## config.mk

```make
export PLATFORM = asap7
export DESIGN_NAME = mips_muldiv_unit
export DESIGN_NICKNAME = d
export VERILOG_FILES = /design/src/rtl/muldiv_pkg.sv /design/src/rtl/mips_divider_core.sv /design/src/rtl/mips_muldiv_unit.sv
export SDC_FILE = /design/constraint.sdc
export NUM_CORES = 2
export LEC_CHECK = 0
export ABC_AREA = 1
export BUFFER_PORTS_ARGS = -buffer_cell BUFx2_ASAP7_75t_R
export CORE_ASPECT_RATIO = 1.25
export CORE_MARGIN = 0.5
export CORE_UTILIZATION = 60
export CORNER = BC
export CTS_BUF_LIST = BUFx16f_ASAP7_75t_R
export CTS_CLUSTER_DIAMETER = 10
export DETAILED_ROUTE_END_ITERATION = 10
export HOLD_SLACK_MARGIN = 12.0
export PLACE_DENSITY = 0.85
export SLEW_MARGIN = 40
export SYNTH_ARGS = -nofsm -noshare
export SYNTH_HDL_FRONTEND = slang
export SYNTH_SLANG_ARGS = --single-unit
export TNS_END_PERCENT = 50
```

## constraint.sdc

```tcl
# times in ps, capacitances in fF
create_clock -name clk -period 2840 [get_ports clk]
set_clock_uncertainty 5 [all_clocks]
set_input_delay 568 -clock clk [delete_from_list [all_inputs] [get_ports clk]]
set_output_delay 568 -clock clk [all_outputs]
set_load 2 [all_outputs]
```

## src/rtl/muldiv_pkg.sv

```systemverilog
// Shared types and constants for the HI/LO multiply-divide unit.
// The MADD/MSUB op codes are only decoded when MULDIV_MADD_EN is defined.
package muldiv_pkg;

  localparam int unsigned XLEN = 32;
  localparam logic [XLEN-1:0] DIV_BY_ZERO_LO = 32'hFFFF_FFFF;

  // MADDU/MSUBU share the MADD/MSUB codes; the separate op_unsigned qualifier
  // (present only with MULDIV_MADD_EN) set to OP_UNSIGNED selects them.
  localparam logic OP_UNSIGNED = 1'b1;

  typedef enum logic [2:0] {
    OpMult  = 3'd0,
    OpMultu = 3'd1,
    OpDiv   = 3'd2,
    OpDivu  = 3'd3,
    OpMthi  = 3'd4,
    OpMtlo  = 3'd5,
    OpMadd  = 3'd6,
    OpMsub  = 3'd7
  } op_t;

  typedef enum logic [1:0] {
    StIdle,
    StDivIter,
    StDivFix
  } state_t;

  // Two's-complement magnitude when the operand is treated as signed.
  function automatic logic [XLEN-1:0] abs_val(input logic [XLEN-1:0] v, input logic sgn);
    return (sgn && v[XLEN-1]) ? -v : v;
  endfunction

endpackage

```

## src/rtl/mips_divider_core.sv

```systemverilog
// Iterative restoring divider on unsigned magnitudes, DIV_STEPS quotient bits per step.
// Divisor 0 naturally yields an all-ones quotient and remainder == dividend.
module mips_divider_core
  import muldiv_pkg::*;
#(
  parameter int unsigned DIV_STEPS = 1
) (
  input  logic            clk,
  input  logic            reset,
  input  logic            load,
  input  logic            step,
  input  logic [XLEN-1:0] dividend,
  input  logic [XLEN-1:0] divisor,
  output logic [XLEN-1:0] quotient,
  output logic [XLEN-1:0] remainder,
  output logic            last
);

  localparam int unsigned Iters = XLEN / DIV_STEPS;
  localparam int unsigned CntW  = $clog2(Iters);

  logic [XLEN-1:0] rem_q, quo_q, div_q;
  logic [XLEN-1:0] rem_d, quo_d;
  logic [CntW-1:0] count_q;
  logic [XLEN:0]   shifted, diff;

  // quo_q starts as the dividend and is shifted out MSB-first as quotient bits shift in.
  always_comb begin
    rem_d   = rem_q;
    quo_d   = quo_q;
    shifted = '0;
    diff    = '0;
    for (int i = 0; i < int'(DIV_STEPS); i++) begin
      shifted = {rem_d, quo_d[XLEN-1]};
      diff    = shifted - {1'b0, div_q};
      rem_d   = diff[XLEN] ? shifted[XLEN-1:0] : diff[XLEN-1:0];
      quo_d   = {quo_d[XLEN-2:0], ~diff[XLEN]};
    end
  end

  always_ff @(posedge clk) begin
    if (!reset) begin
      rem_q   <= '0;
      quo_q   <= '0;
      div_q   <= '0;
      count_q <= '0;
    end else if (load) begin
      rem_q   <= '0;
      quo_q   <= dividend;
      div_q   <= divisor;
      count_q <= '0;
    end else if (step) begin
      rem_q   <= rem_d;
      quo_q   <= quo_d;
      count_q <= count_q + 1'b1;
    end
  end

  assign quotient  = quo_q;
  assign remainder = rem_q;
  assign last      = (count_q == CntW'(Iters - 1));

endmodule

```

## src/rtl/mips_muldiv_unit.sv

```systemverilog
// HI/LO multiply-divide unit: single-cycle multiply, iterative divide, MTHI/MTLO.
// Optional MULDIV_MADD_EN adds MADD/MADDU/MSUB/MSUBU accumulate ops.
module mips_muldiv_unit
  import muldiv_pkg::*;
#(
  parameter int unsigned DIV_STEPS = 1
) (
  input  logic            clk,
  input  logic            reset,
  input  logic            start,
`ifdef MULDIV_MADD_EN
  input  logic            op_unsigned,
`endif
  input  logic [2:0]      op,
  input  logic [XLEN-1:0] a,
  input  logic [XLEN-1:0] b,
  output logic            busy,
  output logic            done,
  output logic [XLEN-1:0] hi,
  output logic [XLEN-1:0] lo
);

  state_t            state_q, state_d;
  logic [XLEN-1:0]   hi_q, hi_d, lo_q, lo_d;
  logic              done_q, done_d;
  logic              dbz_q, dbz_d, q_neg_q, q_neg_d, r_neg_q, r_neg_d;
  logic              mul_signed, div_signed, div_load, div_step, div_last;
  logic [2*XLEN-1:0] a_ext, b_ext, prod;
  logic [XLEN-1:0]   quo, rem;
  op_t               op_dec;

  assign op_dec     = op_t'(op);
  assign div_signed = (op_dec == OpDiv);

  always_comb begin
    mul_signed = (op_dec == OpMult);
`ifdef MULDIV_MADD_EN
    if ((op_dec == OpMadd || op_dec == OpMsub) && op_unsigned != OP_UNSIGNED) mul_signed = 1'b1;
`endif
  end

  // One 64x64 multiplier truncated to 64 bits serves both signed and unsigned forms.
  assign a_ext = {{XLEN{mul_signed & a[XLEN-1]}}, a};
  assign b_ext = {{XLEN{mul_signed & b[XLEN-1]}}, b};
  assign prod  = a_ext * b_ext;

  mips_divider_core #(
    .DIV_STEPS(DIV_STEPS)
  ) u_div (
    .clk       (clk),
    .reset     (reset),
    .load      (div_load),
    .step      (div_step),
    .dividend  (abs_val(a, div_signed)),
    .divisor   (abs_val(b, div_signed)),
    .quotient  (quo),
    .remainder (rem),
    .last      (div_last)
  );

  always_comb begin
    state_d  = state_q;
    hi_d     = hi_q;
    lo_d     = lo_q;
    done_d   = 1'b0;
    dbz_d    = dbz_q;
    q_neg_d  = q_neg_q;
    r_neg_d  = r_neg_q;
    div_load = 1'b0;
    div_step = 1'b0;
    case (state_q)
      StIdle: begin
        if (start) begin
          case (op_dec)
            OpMthi: hi_d = a;
            OpMtlo: lo_d = a;
            OpMult, OpMultu: begin
              {hi_d, lo_d} = prod;
              done_d       = 1'b1;
            end
            OpDiv, OpDivu: begin
              div_load = 1'b1;
              dbz_d    = (b == '0);
              q_neg_d  = div_signed & (a[XLEN-1] ^ b[XLEN-1]);
              r_neg_d  = div_signed & a[XLEN-1];
              state_d  = StDivIter;
            end
`ifdef MULDIV_MADD_EN
            OpMadd: begin
              {hi_d, lo_d} = {hi_q, lo_q} + prod;
              done_d       = 1'b1;
            end
            OpMsub: begin
              {hi_d, lo_d} = {hi_q, lo_q} - prod;
              done_d       = 1'b1;
            end
`endif
            default: ;
          endcase
        end
      end
      StDivIter: begin
        div_step = 1'b1;
        if (div_last) state_d = StDivFix;
      end
      StDivFix: begin
        // Remainder fixup alone restores hi=a on divide-by-zero.
        hi_d    = r_neg_q ? -rem : rem;
        lo_d    = dbz_q ? DIV_BY_ZERO_LO : (q_neg_q ? -quo : quo);
        done_d  = 1'b1;
        state_d = StIdle;
      end
      default: state_d = StIdle;
    endcase
  end

  always_ff @(posedge clk) begin
    if (!reset) begin
      state_q <= StIdle;
      hi_q    <= '0;
      lo_q    <= '0;
      done_q  <= 1'b0;
      dbz_q   <= 1'b0;
      q_neg_q <= 1'b0;
      r_neg_q <= 1'b0;
    end else begin
      state_q <= state_d;
      hi_q    <= hi_d;
      lo_q    <= lo_d;
      done_q  <= done_d;
      dbz_q   <= dbz_d;
      q_neg_q <= q_neg_d;
      r_neg_q <= r_neg_d;
    end
  end

  assign busy = (state_q != StIdle);
  assign done = done_q;
  assign hi   = hi_q;
  assign lo   = lo_q;

endmodule

```

==> impl_metrics.tcl <==
set metrics [dict create \
    clock_sinks 171 \
    dieArea_mm2 0.00131 \
    ctsHtreeMaxLevel 4 \
    wl_m3_um 9650 \
    status "finished, final reports clean" \
    drtIter0Drc 1517 \
    yosysMostFrequentCell "INVx1" \
    finalSetupViolations 0 \
    clkTransAtPathRegs_ps 8 \
    layout.nets 8078 \
    hp-class "reg -> reg" \
    startpoint_type "primary input" \
    tritoncts "built" \
    synth_nets 8270 \
    cp.arrival_ps 1441 \
    slew_headroom_pct 33.8 \
    cts_hold_buf 0 \
    cts_resized 0 \
    synth.avg_cell_area_um2 0.104 \
    post-route-period-util_pct 49.4 \
    synth_top_area_share_pct 28.0 \
    rsz0062_at_grt "no" \
    tightestPinTransition_ps 212 \
    syn_inst 7178 \
    num_vias 54400 \
    drive_gt1_share_pct 31.7 \
    crit_type "in -> reg" \
    hpwl_um 14600 \
    antennaDiodeCount 0 \
    dr.pass1.iters 8 \
    clk_root_buffer_cell "BUFx16f" \
    clock_latency_ps 57 \
    grtUsageTotal_pct 17.3 \
    synthTopCellsByCount "INVx1 (2101), AND2x2 (1241), FAx1 (1022)" \
    drcViolationCount 0 \
    yosys_register_bits 171 \
    synth.area.top_cells "FAx1 (28%), AND2x2 (15%), INVx1 (12%), XOR2x2 (10%), DFFHQNx1 (6.7%)" \
    portBuffers 135 \
    hold_violations 0 \
    setup-tns-final_ps 0 \
    wl_m2_um 4450 \
    cts_setup_buffers 0 \
    synthArstFlopShare_pct 0 \
    start_util_pct 60.6 \
    grt_pass1_wl_um 28600 \
    dieWidth_um 32.5 \
    max-cap-violations 0 \
    top_level_ports 136 \
    gr-total-overflow 0 \
    avgRoutedWirePerCell_um 2.53 \
    row_count 145 \
    crit_required_ps 2877 \
    ant_nets 0 \
    ys_warn_count 1 \
    critPathMaxStageDelay_ps 82 \
    maxSlewViolCount 0 \
    synth_cell_types 45 \
    die_h_um 40.4 \
    syn_to_final_growth_pct 0.748 \
    numCtsBuffers 25 \
    routed_wl_um 18600 \
    path_max_fanout 39 \
    fill_cells 5915 \
    worst-path-buf-inv 7 \
    cts_buffer_depth 3 \
    min_period_ps 1404 \
    syn_area_um2 745 \
    grt_max_degree 101 \
    route.m4.wl_um 3550 \
    synth_top_cell_by_area "FAx1" \
    max_freq_mhz 712 \
    drt-vias-per-instance 7.39 \
    critPathTopFamily "simple AND/OR/NAND/NOR gates" \
    yosysSeqAreaShare_pct 6.69 \
    slowest_stage "AO21x1" \
    synthFlopType "DFFHQNx1" \
    end_kind "register" \
    first_global_vias 53900 \
    core_mm2 0.00123 \
    gp_congestion 0.647 \
]
-- state kept, by name, indices dropped and copies added, names as in the netlist, 2 cells and up --
register,flops
u_div.div_q,32
hi,32
u_div.quotient,32
u_div.count_q,5
u_div.remainder,32
state_q,2
lo,32
-- cell families after synthesis --
family / after synthesis / synth area share (%)
flops: 171 / 6.69
fa+ha+maj: 1039 / 28.3
xor+xnor: 555 / 12.0
simple gates: 1937 / 23.1
compound gates: 979 / 13.7
buf+inv: 2497 / 16.3
-- stage by stage --
step | hold slack, ps | area (um^2) | util (%) | setup WS, ps | instances
after CTS | 33.7 | 747 | 60.7 | 1470 | 7337
after floorplan | 30.4 | 745 | - | 1479 | 7178
after detailed placement | 33.4 | 739 | 60.0 | 1406 | 7305
after global placement | 33.0 | 739 | 60.0 | 1416 | 7305
final | 34.4 | 751 | 61.0 | 1436 | 7354
after global routing | 34.4 | 751 | 61.0 | 1422 | 7354
-- worst reg2reg max path, stage delays in order (launching register included) --
cell      delay, ps
DFFHQNx1         46
AND2x2           23
FAx1             17
INVx1            20
AOI22x1          12
AOI21x1          16
OAI21x1          12
AO21x1           20
OAI21x1           9
OAI21x1          12
AO221x1          28
AO21x1           24
AO21x1           25
AOI21x1          19
NOR2x1           16
AOI21x1          14
AND2x2           17
NOR2x1            7
BUFx3            26
INVx1            63
BUFx6f           24
BUFx6f           26
OA21x2           25
OAI21x1          10
AOI21x1          11
-- final timing paths --
path	from	endpoint	slack, ps	cells after the start
worst max-delay path	a[31]	hi[26]	1436	32
worst min-delay path	dbz_q	dbz_q	34	1
worst max register to register	u_div.quotient[31]	u_div.remainder[31]	2300	24
worst min register to register	dbz_q	dbz_q	34	1
-- area by class of cell --
cell class                      instances  area (um^2)  share of cell area (%)
Clock buffer                           25         8.02                    1.07
Tap cell                              363         10.6                    1.41
Multi-Input combinational cell       4510          574                    76.5
Clock inverter                          7        0.394                  0.0524
Sequential cell                       171         49.9                    6.64
Inverter                             2104         92.1                    12.3
Timing Repair Buffer                  174         15.5                    2.06
-- routing by layer --
metal / track usage (%) / share of wire (%)
M2: 35.1 / 24
M3: 37.7 / 52
M4: 6.27 / 19
M5: 5.13 / 4.9
M6: 0 / 0.21
M7: 0.0636 / 0.043
-- cell usage in the layout (no fill, tap or decap), types with 3 or more instances in the layout --
| master | synthesis | layout |
|---|---|---|
| INVx1 | 2101 | 2099 |
| AND2x2 | 1241 | 1241 |
| FAx1 | 1022 | 1022 |
| XOR2x2 | 465 | 465 |
| AO21x1 | 436 | 436 |
| NAND2x1 | 254 | 254 |
| NOR2x1 | 246 | 245 |
| AOI21x1 | 193 | 193 |
| DFFHQNx1 | 171 | 170 |
| BUFx2 | 385 | 135 |
| OA21x2 | 128 | 128 |
| AND3x1 | 94 | 94 |
| OAI21x1 | 87 | 87 |
| XNOR2x2 | 85 | 85 |
| AO32x1 | 54 | 54 |
| BUFx16f | 0 | 30 |
| OA211x2 | 27 | 27 |
| OR4x1 | 26 | 26 |
| AO221x1 | 21 | 21 |
| BUFx3 | 3 | 21 |
| MAJx2 | 17 | 17 |
| OR2x2 | 14 | 14 |
| INVx2 | 3 | 11 |
| AOI221x1 | 11 | 11 |
| OR3x1 | 10 | 10 |
| BUFx6f | 4 | 10 |
| AOI22x1 | 7 | 7 |
| NAND2x2 | 7 | 7 |
| NOR2x2 | 6 | 7 |
| AND5x1 | 7 | 7 |
| NAND3x1 | 7 | 7 |
| AND3x2 | 6 | 6 |
| AND4x1 | 6 | 6 |
| OAI22x1 | 5 | 5 |
| NOR3x1 | 4 | 4 |
| AO22x1 | 4 | 4 |
| XOR2x1 | 3 | 3 |
| OA22x2 | 3 | 3 |
| OR5x1 | 3 | 3 |
Power is not shown: default switching activity piles up to over one toggle a cycle in this logic, so the estimate is an artifact.
